==> src/rtl/pkt_dispatch_arb.sv <==
// pkt_dispatch_arb: round-robin dispatcher of a packet stream to one of N idle filter cores.
// Ports: clk, rst (async active-low); rdy_in[N] core idle flags; ack_out[N] one-cycle grant pulse;
// sel/sel_vld route beats to the owning core; pkt_valid/pkt_last/pkt_ready stream handshake;
// ovf pulses on an oversized packet; pkt_cnt counts delivered packets; ovf_cnt counts oversized ones.
module pkt_dispatch_arb #(
  parameter int N      = 4,
  parameter int TAG_SZ = ($clog2(N) < 1) ? 1 : $clog2(N),
  parameter int CNT_SZ = 12
) (
  input  logic              clk,
  input  logic              rst,
  input  logic [N-1:0]      rdy_in,
  output logic [N-1:0]      ack_out,
  output logic [TAG_SZ-1:0] sel,
  output logic              sel_vld,
  input  logic              pkt_valid,
  input  logic              pkt_last,
  output logic              pkt_ready,
  output logic              ovf,
  output logic [31:0]       pkt_cnt,
  output logic [15:0]       ovf_cnt
);
  localparam logic [1:0] IDLE  = 2'd0;
  localparam logic [1:0] XFER  = 2'd1;
  localparam logic [1:0] DRAIN = 2'd2;
  // MAX_BEATS-1 = 2^CNT_SZ - 2
  localparam logic [CNT_SZ-1:0] LAST_CNT = ~CNT_SZ'(1);

  logic [1:0]        state_q, state_d;
  logic [TAG_SZ-1:0] ptr_q, ptr_d, sel_q, sel_d, win, nxt;
  logic [N-1:0]      ack_q, ack_d;
  logic              ovf_q, ovf_d;
  logic [CNT_SZ-1:0] beat_q, beat_d;
  logic [31:0]       pkt_cnt_q, pkt_cnt_d;
  logic [15:0]       ovf_cnt_q, ovf_cnt_d;
  logic [2*N-1:0]    rot;
  int                s;

  // Rotating so that bit 0 is the ptr position turns the wrap-around search into a plain priority pick.
  assign rot = {rdy_in, rdy_in} >> ptr_q;
  assign nxt = (sel_q == TAG_SZ'(N - 1)) ? '0 : sel_q + TAG_SZ'(1);

  // Descending scan so the lowest rotated offset is the last (winning) assignment.
  always_comb begin
    win = '0;
    s   = 0;
    for (int j = N - 1; j >= 0; j--) begin
      if (rot[j]) begin
        s   = int'(ptr_q) + j;
        win = TAG_SZ'(s >= N ? s - N : s);
      end
    end
  end

  always_comb begin
    state_d   = state_q;
    ptr_d     = ptr_q;
    sel_d     = sel_q;
    ack_d     = '0;
    ovf_d     = 1'b0;
    beat_d    = beat_q;
    pkt_cnt_d = pkt_cnt_q;
    ovf_cnt_d = ovf_cnt_q;
    if (state_q == IDLE) begin
      if (|rdy_in) begin
        state_d = XFER;
        sel_d   = win;
        ack_d   = N'(1) << win;
        beat_d  = '0;
      end
    end else if (pkt_valid) begin
      if (pkt_last) begin
        state_d   = IDLE;
        ptr_d     = nxt;
        beat_d    = '0;
        pkt_cnt_d = (state_q == XFER) ? pkt_cnt_q + 32'd1 : pkt_cnt_q;
      end else if (state_q == XFER) begin
        if (beat_q == LAST_CNT) begin
          state_d   = DRAIN;
          ovf_d     = 1'b1;
          beat_d    = '0;
          ovf_cnt_d = (&ovf_cnt_q) ? ovf_cnt_q : ovf_cnt_q + 16'd1;
        end else begin
          beat_d = beat_q + CNT_SZ'(1);
        end
      end
    end
  end

  always_ff @(posedge clk or negedge rst) begin
    if (!rst) begin
      state_q   <= IDLE;
      ptr_q     <= '0;
      sel_q     <= '0;
      ack_q     <= '0;
      ovf_q     <= 1'b0;
      beat_q    <= '0;
      pkt_cnt_q <= '0;
      ovf_cnt_q <= '0;
    end else begin
      state_q   <= state_d;
      ptr_q     <= ptr_d;
      sel_q     <= sel_d;
      ack_q     <= ack_d;
      ovf_q     <= ovf_d;
      beat_q    <= beat_d;
      pkt_cnt_q <= pkt_cnt_d;
      ovf_cnt_q <= ovf_cnt_d;
    end
  end

  assign ack_out   = ack_q;
  assign sel       = sel_q;
  assign sel_vld   = state_q == XFER;
  assign pkt_ready = state_q != IDLE;
  assign ovf       = ovf_q;
  assign pkt_cnt   = pkt_cnt_q;
  assign ovf_cnt   = ovf_cnt_q;
endmodule

==> config.mk <==
export PLATFORM = ihp-sg13g2
export DESIGN_NAME = pkt_dispatch_arb
export DESIGN_NICKNAME = d
export VERILOG_FILES = /design/src/rtl/pkt_dispatch_arb.sv
export SDC_FILE = /design/constraint.sdc
export NUM_CORES = 1
export LEC_CHECK = 0
export CORE_MARGIN = 17
export CORE_UTILIZATION = 45
export DETAILED_ROUTE_END_ITERATION = 8
export DONT_BUFFER_PORTS = 1
export PLACE_DENSITY_LB_ADDON = 0.15
export REMOVE_ABC_BUFFERS = 1
export SYNTH_ARGS = -nofsm -noshare
export SYNTH_HDL_FRONTEND = slang
export SYNTH_SLANG_ARGS = --single-unit
==> constraint.sdc <==
create_clock -name clk -period 1.7 [get_ports clk]
set_input_delay 0.085 -clock clk [delete_from_list [all_inputs] [get_ports clk]]
set_output_delay 0.085 -clock clk [all_outputs]
set_load 0.1 [all_outputs]
Word-level counts from Yosys, hierarchy flattened
Cells that the tools add are included.
Operators by class
  $add $sub $neg: 11
  magnitude comparators: 4
  eq/ne operators: 4
  shifts and indexed selects: 2
  mux-type cells: 28
  bitwise logic cells: 3
  reduce and logical (&&, ||, !) cells: 13
Operators by type and width (count)
  $mux 12: 6
  $add 32x1->32 const B: 1
  $mux 2: 15
  $add 16x1->16 const B: 1
  $reduce_and 16->1: 1
  $add 12x1->12 const B: 1
  $eq 12x12->1 const B: 1
  $ge 3x3->1 const B: 3
  $mux 4: 2
  $reduce_and 4->1: 2
  $shr 8x2->4: 1
  $sub 2x1->2 const B: 4
  $add 2x2->3 const B: 2
  $reduce_and 3->1: 2
  $reduce_and 6->1: 1
  $reduce_bool 3->1: 2
  $mux 1: 5
  $reduce_bool 2->1: 2
  $reduce_or 4->1: 1
  $shl 1x2->4 const A: 1
  $add 2x1->3 const B: 1
  $ge 2x3->1 const B: 1
  $not 1->1: 3
  $add 2x1->2 const B: 1
  5 further kinds: 5
Word-level totals
  flip-flop bits (word level): 71
  output and inout bits: 57
  logic and storage cells: 73

Longest topological paths before layout
Gate-level depths: netlist of run 1.
  word-level depth: 10
  mapped depth: 7
  gate-level depth less buffers: 5

Worst setup path before layout of run 1
OpenSTA, ideal clock, no wires.
  path type: register to register
  start point: register state_q[0]
  end point: register pkt_cnt_q[24] (netlist: pkt_cnt[24])
  library setup time: 138 ps
  data arrival time: 1845 ps
  required time: 1562 ps
  slack: -282 ps
  stages on the path, launching flop included: 7
  path buffers: 1
  period minus slack after synthesis: 1982 ps
  cell sequence: dfrbpq_1 > nor2b_1 > nand3_1 > nor3_1 > buf_1 > nand4_1 > xnor2_1
RTL lines
  start, declared: line 29  | logic [1:0] state_q, state_d;
  start signal, assigned: line 101  | state_q <= state_d;
  $eq 2x1->1
  named net sel_vld: line 15  | output logic sel_vld,
  $reduce_and 4->1 (no source line)
  end signal, assigned: line 107  | pkt_cnt_q <= pkt_cnt_d;
  end, declared: line 34  | logic [31:0] pkt_cnt_q, pkt_cnt_d;
The timed path passes the listed nets, and every way through them passes these cells.
A chain may end at the register's enable or synchronous reset.

Final worst setup path of run 1
  start point: register state_q[0]
  end point: register pkt_cnt_q[17] (netlist: pkt_cnt[17])
On the way
  word-level cells in the longest chain between the ends: 3
Ends and longest elaborated chain
  $logic_not 2->1: line 64  | if (state_q == IDLE) begin
  $not 1->1 (no source line)
  $reduce_and 4->1 (no source line) (*)
Mark *: on every way between the ends. The rest lies on a longest branch, timed or not.

==> results list, run 1 <==
* Status: finished with violations
- CP Launch Point: state_q[0]
- The total count of hold-check failures in the final report is 0.
- Insertion delay of the later-clocked pin in the worst-skew pair: 330 ps
- Startpoint kind of the worst setup timing path: register
- End of the critical path: pkt_cnt[17]
- Metal4 wire length: 44 um
* Total leakage power: 411.8 nW
- Multi-input gate area in the final layout: 2342 um2
- The design draws 4.574 mW.
* Number of core rows: 30
* Largest net degree at the start of global routing: 72
* Maximum count of clock buffers along a single path: 2
* Wire length of the first global-routing pass: 15460 um
- Counting cells, the worst reg-to-reg path comes to 7.
- Summed over all layers, the routed wires come to 9628 um.
- Final Worst Setup Slack: 201.4 ps
* Ratio of cells with drive above 1 in the final layout: 0.06767
- Of the available clock period, the critical path in the final layout requires 0.8816.
- The cell area that synthesis handed to floorplanning was 5984 um2.
- Class of the most critical setup path: reg -> reg
* Final HPWL DP: 7010 um
- Final period demand of the worst path: 1499 ps
- Worst slew margin: 0.8016
- The final max-slew violation count came to 0.
- For this run, the share of the core covered by cells in the final layout is 0.5356.
- Number of global-route vias before repair: 2437
- Nature of the critical path endpoint: register
- Worst Clk Skew: 2.334 ps
- After the first detailed-routing iteration, the DRC count stood at 118.
- Data on the critical path is required at its endpoint by 1900 ps.
- In this run the vertical extent of the chip is 149.3 um.
* Chip width: 149.3 um
- In the routed layout, each cell is associated on average with a via count of 5.925.
* Worst path depth: 7
* Clock tree from TritonCTS: done
* List of cells traversed by the critical path: nor2b_1 > nand3_1 > nor3_1 > buf_1 > buf_1 > nand3_1 > xnor2_1
- Worst vdd rail ir drop: 6.745 mV
* Initial antenna violation count: 0
- CTS clk-pin slew, worst paths: 30 ps
- Slowest CP cell: sg13g2_dfrbpq_1
- Power density normalized to cell area: 656.4 nW/um2
* Weighted congestion at the end of routability-driven global placement: 0.4957
- Data arrives at the worst endpoint at 1690 ps.
* Tap Count: 0
* Slew at the pin closest to its max-slew limit: 497.3 ps
- 65 I/O pins were placed.
- The worst register-to-register path begins at state_q[0].
- Counting distinct cell types in the post-synthesis netlist gives 30.
- Antenna diode count: 0
- Capture point of the worst reg-to-reg path: pkt_cnt[17]
- Highest net fanout along the worst path: 7
- The routed design uses 4423 um of Metal3 wire.
* Total number of nets in the final design: 400
- Die footprint: 22300 um2
* Inserted Clock Buffers: 17
* Final setup violation count: 0
- Static timing analysis puts the maximum clock frequency at 667.3 MHz.
- The synthesized design contains 71 register bits.
- Residual antenna-violating net count after detailed routing: 0
- The detailed router put a total of 5160 um of wire on Metal2.
- Prior to clock tree synthesis, the placed netlist has a worst setup slack of 219.4 ps.
- The initial utilization of the core area, before any placement, comes to 0.4600.
* Max-fanout violation count: 2
- GRT Resource Usage Total: 0.06270
- Proportion of synthesized chip area in sequential cells: 0.5813
- In the routed design, unresolved DRC markers number 0.
- Flop-to-flop setup slack: 200 ps
- Yosys warns: 1
- Before antenna repair, the detailed router went through 4 iterations.
- In this run the mean area of a mapped cell was 19.24 um2.
* H-tree depth reported by CTS: 4
- Grouping stages by cell kind, the critical path spends the most delay in simple AND/OR/NAND/NOR gates.
- Avg WL per Cell: 24.13 um
* Number of max-cap violations: 0
* TNS Setup: 0 ps
- Summing over every cut layer, the via total after detailed routing is 2364.
- Maximum cell stage delay along the critical path: 220 ps
- Compared with the post-synthesis result, the final layout area differs by 16.43%.
- Worst hold margin: 37.05 ps
* Worst hold path class: in -> reg
- The clock drives 71 sinks.
* Grt ovf: 0
- In the layout the commonest cells are sg13g2_dfrbpq_1, sg13g2_buf_1, sg13g2_xnor2_1.
* Resize count post-CTS: 0
* CTS Root Buffer Type: sg13g2_buf_4
* Most frequent standard cell in the layout excluding fill and tap cells: sg13g2_dfrbpq_1
- Setup repair after global routing left no endpoint under its margin.
- Counting the fill cells in the layout gives 724.
- Counting every instance in the synthesized netlist gives 311.
- During placement, the flow inserted port buffers numbering 0.
- Core region area: 13010 um2
- Crit path buffers/inverters: 2
- Area occupied by registers: 3478 um2
* Failing checks: max-fanout violations
## stage by stage
stage / std cells / area [um2]
after floorplan: 305 / 5940
after global placement: 366 / 6383
after detailed placement: 366 / 6383
after CTS: 397 / 6906
after global routing: 399 / 6967
final: 399 / 6967
## Yosys cell counts
library cell     instances  area, um2
sg13g2_or4_1             1      14.52
sg13g2_inv_1            22      119.8
sg13g2_a21oi_1           6      54.43
sg13g2_nor3_2            2      32.66
sg13g2_mux2_1            3      54.43
sg13g2_or3_1             2      25.40
sg13g2_nor4_2            2      43.55
sg13g2_nand2b_1          4      36.29
sg13g2_nor2b_2           1      12.70
sg13g2_nor2b_1           5      45.36
sg13g2_and3_2            2      25.40
sg13g2_nor4_1            9      97.98
sg13g2_and2_1            7      63.50
sg13g2_xor2_1           14      203.2
sg13g2_or2_1             2      18.14
sg13g2_or3_2             1      14.52
sg13g2_a22oi_1           1      10.85
sg13g2_and3_1            4      50.80
sg13g2_nor3_1           15      136.1
sg13g2_a21o_1            5      63.50
sg13g2_o21ai_1           6      54.43
sg13g2_xnor2_1          41      595.1
sg13g2_buf_1             6      43.55
sg13g2_nand3_1          16      145.2
sg13g2_nor2_1           19      137.9
sg13g2_nand4_1          17      185.1
sg13g2_nand2_1          23      166.9
sg13g2_dfrbpq_1         71       3478
sg13g2_nand2_2           1      10.89
sg13g2_and4_1            3      43.55
## routing by layer
metal,vias to the layer above,track usage,part of all wire
Metal2,1055,0.1569,0.54
Metal4,0,0,0.0046
Metal5,-,0,0
Metal1,1286,-,-
Metal3,23,0.1001,0.46
## state kept, by name, indices dropped and copies added, names as in the netlist
name,count
ovf_cnt,16
state_q,2
ptr_q,2
sel,2
ovf,1
beat_q,12
pkt_cnt,32
ack_out,4
## final cells by class
cell class,count,area share
clock buffers,17,0.05625
repair buffers,68,0.08411
flip-flops and latches,71,0.4992
clock inverters,9,0.007031
inverters,22,0.01719
multi-input cells,212,0.3362
## how the worst min path moves through the flow
stage	end	start	slack [ps]	cells past startpoint
final	ack_out[0]	rdy_in[2]	40	4
after global routing	ack_out[0]	rdy_in[2]	20	4
after CTS	pkt_cnt[9]	rst	-140	0
after detailed placement	pkt_cnt[7]	rst	210	0
after global placement	pkt_cnt[7]	rst	210	0
after floorplan	ack_out[0]	rst	180	0
## repair_timing
| action | CTS | global route |
|---|---|---|
| endpoints found under the hold margin | 80 | 71 |
| hold buffers | 5 | 2 |
| setup buffers | 0 | 0 |
## report_power, final
| part | switching, mW | total, mW | internal, mW |
|---|---|---|---|
| sequential | 0.169 | 2.62 | 2.45 |
| combinational | 0.590 | 0.775 | 0.184 |
| clock | 0.458 | 1.18 | 0.724 |
## logic make-up (layout without fill, tap and decap cells)
family / after synthesis / count (layout) / synth area share
xor+xnor: 55 / 55 / 0.1334
compound gates: 18 / 18 / 0.03062
simple gates: 136 / 136 / 0.2183
mux: 3 / 3 / 0.009096
buf+inv: 28 / 116 / 0.02729
flops: 71 / 71 / 0.5813
## worst min-delay path: cells and delay by family
family	cells	cell delay, ps
and+or+nand+nor	3	190
buffers and inverters	1	60
Power figures use the tool's default switching activity.
==> inputs of run 2 (changes only) <==
==> constraint.sdc (replaced) <==
create_clock -name clk -period 1.7 [get_ports clk]
set_input_delay 0.34 -clock clk [delete_from_list [all_inputs] [get_ports clk]]
set_output_delay 0.34 -clock clk [all_outputs]
set_load 0.1 [all_outputs]
==> run 2 against run 1 <==
  * The flow still finishes with violations (max-fanout violations)
  * Cell count decreased by 2.8%
  * Clock power about the same
  * Sequential share of layout area increased by 1.2 points
  * Largest power group unchanged
  * Setup slack got worse by 2.7 ps
  * Critical path type unchanged
  * Non-clock buffer count decreased by 11
  * Wire length decreased by 0.10%
  * Fmax decreased by 0.18%
  * Die area unchanged
  * Combinational power decreased by 15%
  * Design area decreased by 2.4%
==> results list, run 2 (synthesized netlist as in run 1, its figures left out) <==
- The worst hold margin is 105.3 ps (+68.22 ps).
* Max-fanout violation count: 1 (-1)
* Wire length of the first global-routing pass: 15410 um (-0.32%)
* Weighted congestion at the end of routability-driven global placement: 0.4935 (-0.44%)
- The wire length per cell came to 24.79 um (+2.7%).
- Maximum cell stage delay along the critical path: 400 ps (+180 ps)
- Buffers on Ports: 0 (unchanged)
* Chip width: 149.3 um (unchanged)
* Hold violation total from the final report: 0 (unchanged)
- Resize count post-CTS: 0 (unchanged)
- The number of failing setup endpoints in the final timing report was 0 (unchanged).
- The core area is 13010 um2 (unchanged).
* Setup Fix Bufs, Post-CTS: 0 (unchanged)
* Nature of the critical path endpoint: register
- Startpoint kind of the worst setup timing path: register
- The pin slew with the least headroom to its limit was 510.7 ps (+13.33 ps).
- Synthesis-to-finish area growth: 13.61%
* Maximum count of clock buffers along a single path: 2 (unchanged)
* Number of vias in the routed layout: 2328 (-1.5%)
* Insertion delay of the later-clocked pin in the worst-skew pair: 330 ps (about the same)
* Hold Buf Count CTS: 0 (-5)
* Total leakage power: 422.0 nW (+2.5%)
- The library cell used most frequently in the layout, excluding fill and tap cells, is sg13g2_dfrbpq_1.
- The per-cell via count in the routed design came to 6.000 (+1.3%).
- The worst max-slew margin expressed relative to the limit came to 0.7963 (-0.005316).
- The via count of the first global-routing pass came to 2397 (-1.6%).
- The run finished, with violations left.
- Traced cell by cell, the critical path runs through nand4_1 > nor4_2 > nand4_1 > nor2_1 > xnor2_1.
- Required time at the endpoint of the critical path: 1900 ps (about the same)
* Final period demand of the worst path: 1501 ps (+2.682 ps)
* Final HPWL DP: 7032 um (+0.31%)
- Class of the most critical setup path: reg -> reg
- Clock tree from TritonCTS: done
* Effective utilization at floorplan: 0.4600 (unchanged)
- The total CTS buffers came to 17 (unchanged).
- Slowest CP cell: sg13g2_nand4_1
* Period Utilization, post-route: 0.8831 (+0.001578)
* Tap Count: 0 (unchanged)
* WL Metal2: 5177 um (+0.33%)
* Number of max-cap violations: 0 (unchanged)
- CTS clk-pin slew, worst paths: 30 ps (about the same)
- The Metal3 wire length is 4294 um (-2.9%).
- Metal4 wire length: 121 um (+180%)
- Unrepaired setup endpoints after global routing: false
- The first-iteration detailed-routing DRC count was 132 (+12%).
- Ratio of cells with drive above 1 in the final layout: 0.07216 (+0.004496)
* Grt ovf: 0 (unchanged)
* Number of core rows: 30 (unchanged)
- Worst vdd rail ir drop: 9.504 mV (+41%)
- The die extent in y was 149.3 um (unchanged).
* CTS Root Buffer Type: sg13g2_buf_4
- Power density normalized to cell area: 667.4 nW/um2 (+1.7%)
* Residual antenna-violating net count after detailed routing: 0 (unchanged)
- CP most frequent cell: sg13g2_nand4_1
- The number of antenna repair diodes came to 0 (unchanged).
- Num Clock Sinks: 71 (unchanged)
* Failing checks: max-fanout violations
- Most used cells in the layout excluding fill and tap cells: sg13g2_dfrbpq_1, sg13g2_buf_1, sg13g2_xnor2_1
- The I/O pin count is 65 (unchanged).
* Total DRC errors in the routed layout: 0 (unchanged)
* Placed cells: 362 (-1.1%)
- The upper clock frequency limit came to 666.1 MHz (-0.18%).
* Highest net fanout along the worst path: 6 (-1)
- Data arrival at the endpoint of the critical path: 1700 ps (about the same)
- The final max-slew violation count came to 0 (unchanged).
- WL final: 9618 um (-0.10%)
- Die footprint: 22300 um2 (unchanged)
* H-tree depth reported by CTS: 4 (unchanged)
- The global-route usage over all layers came to 0.06311 (+0.0004083).
- The tightest min-delay check is of the in -> async type.
- The number of antenna violations at the first check in global routing is 0 (unchanged).
- The detailed-routing iteration count for the pre-antenna-repair pass is 4 (unchanged).
- Flip-flop count of the largest register, all copies and words added: 32 (unchanged)
* Final non-filler cell total: 388 (-2.8%)
- The setup clock skew after layout came to 3.650 ps (+1.317 ps).
- Total number of nets in the final design: 389 (-2.8%)
* Largest net degree at the start of global routing: 72 (unchanged)
## run 2: final cells by class
type	instances	area (um2)
Fill cell	712	6211
Inverter	22	119.8
Multi-Input combinational cell	212	2342
Timing Repair Buffer	57	417.3
Clock inverter	9	48.99
Clock buffer	17	391.9
Sequential cell	71	3478
## run 2: worst max-delay path, delay by kind of cell (launching register included)
kind                      cells  cell delay, ps
xor gates and xnor gates      1             120
DFF                           1             220
and+or+nand+nor               4            1040
## run 2: through the flow
stage                     utilization  instance area, um2  worst slack (ps)  setup TNS [ps]  power, mW
after floorplan                     -                5940            -458.6           -5998      3.223
after global placement         0.4887                6358             232.8               0      3.373
after detailed placement       0.4887                6358             191.6               0      3.378
after CTS                      0.5226                6799             183.5               0      4.580
after global routing           0.5226                6799            0.7041               0      4.716
final                          0.5226                6799             198.7               0      4.537
## run 2: final timing paths
kind / startpoint / end / slack [ps] / cells past startpoint
max: beat_q[4] / ovf_cnt[10] / 200 / 5
min in group clk: pkt_valid / state_q[1] / 130 / 2
min reg2reg: pkt_cnt[29] / pkt_cnt[29] / 310 / 1
min: rst / pkt_cnt[7] / 110 / 0
max in group asynchronous: rst / ovf_cnt[2] / 1540 / 0
max reg2reg: beat_q[4] / ovf_cnt[10] / 200 / 5
## run 2: per-layer routing
| layer | vias up | part of all wire | GRT usage |
|---|---|---|---|
| Metal1 | 1270 | - | - |
| Metal2 | 1030 | 0.54 | 0.1619 |
| Metal3 | 26 | 0.45 | 0.09773 |
| Metal4 | 2 | 0.013 | 0 |
| Metal5 | - | 0.0025 | 0 |
## run 2: where the power goes
| part | total (mW) | internal, mW | switching [mW] |
|---|---|---|---|
| Clock | 1.18 | 0.725 | 0.460 |
| Combinational | 0.659 | 0.171 | 0.489 |
| Sequential | 2.69 | 2.45 | 0.245 |
| Total | 4.54 | 3.34 | 1.19 |
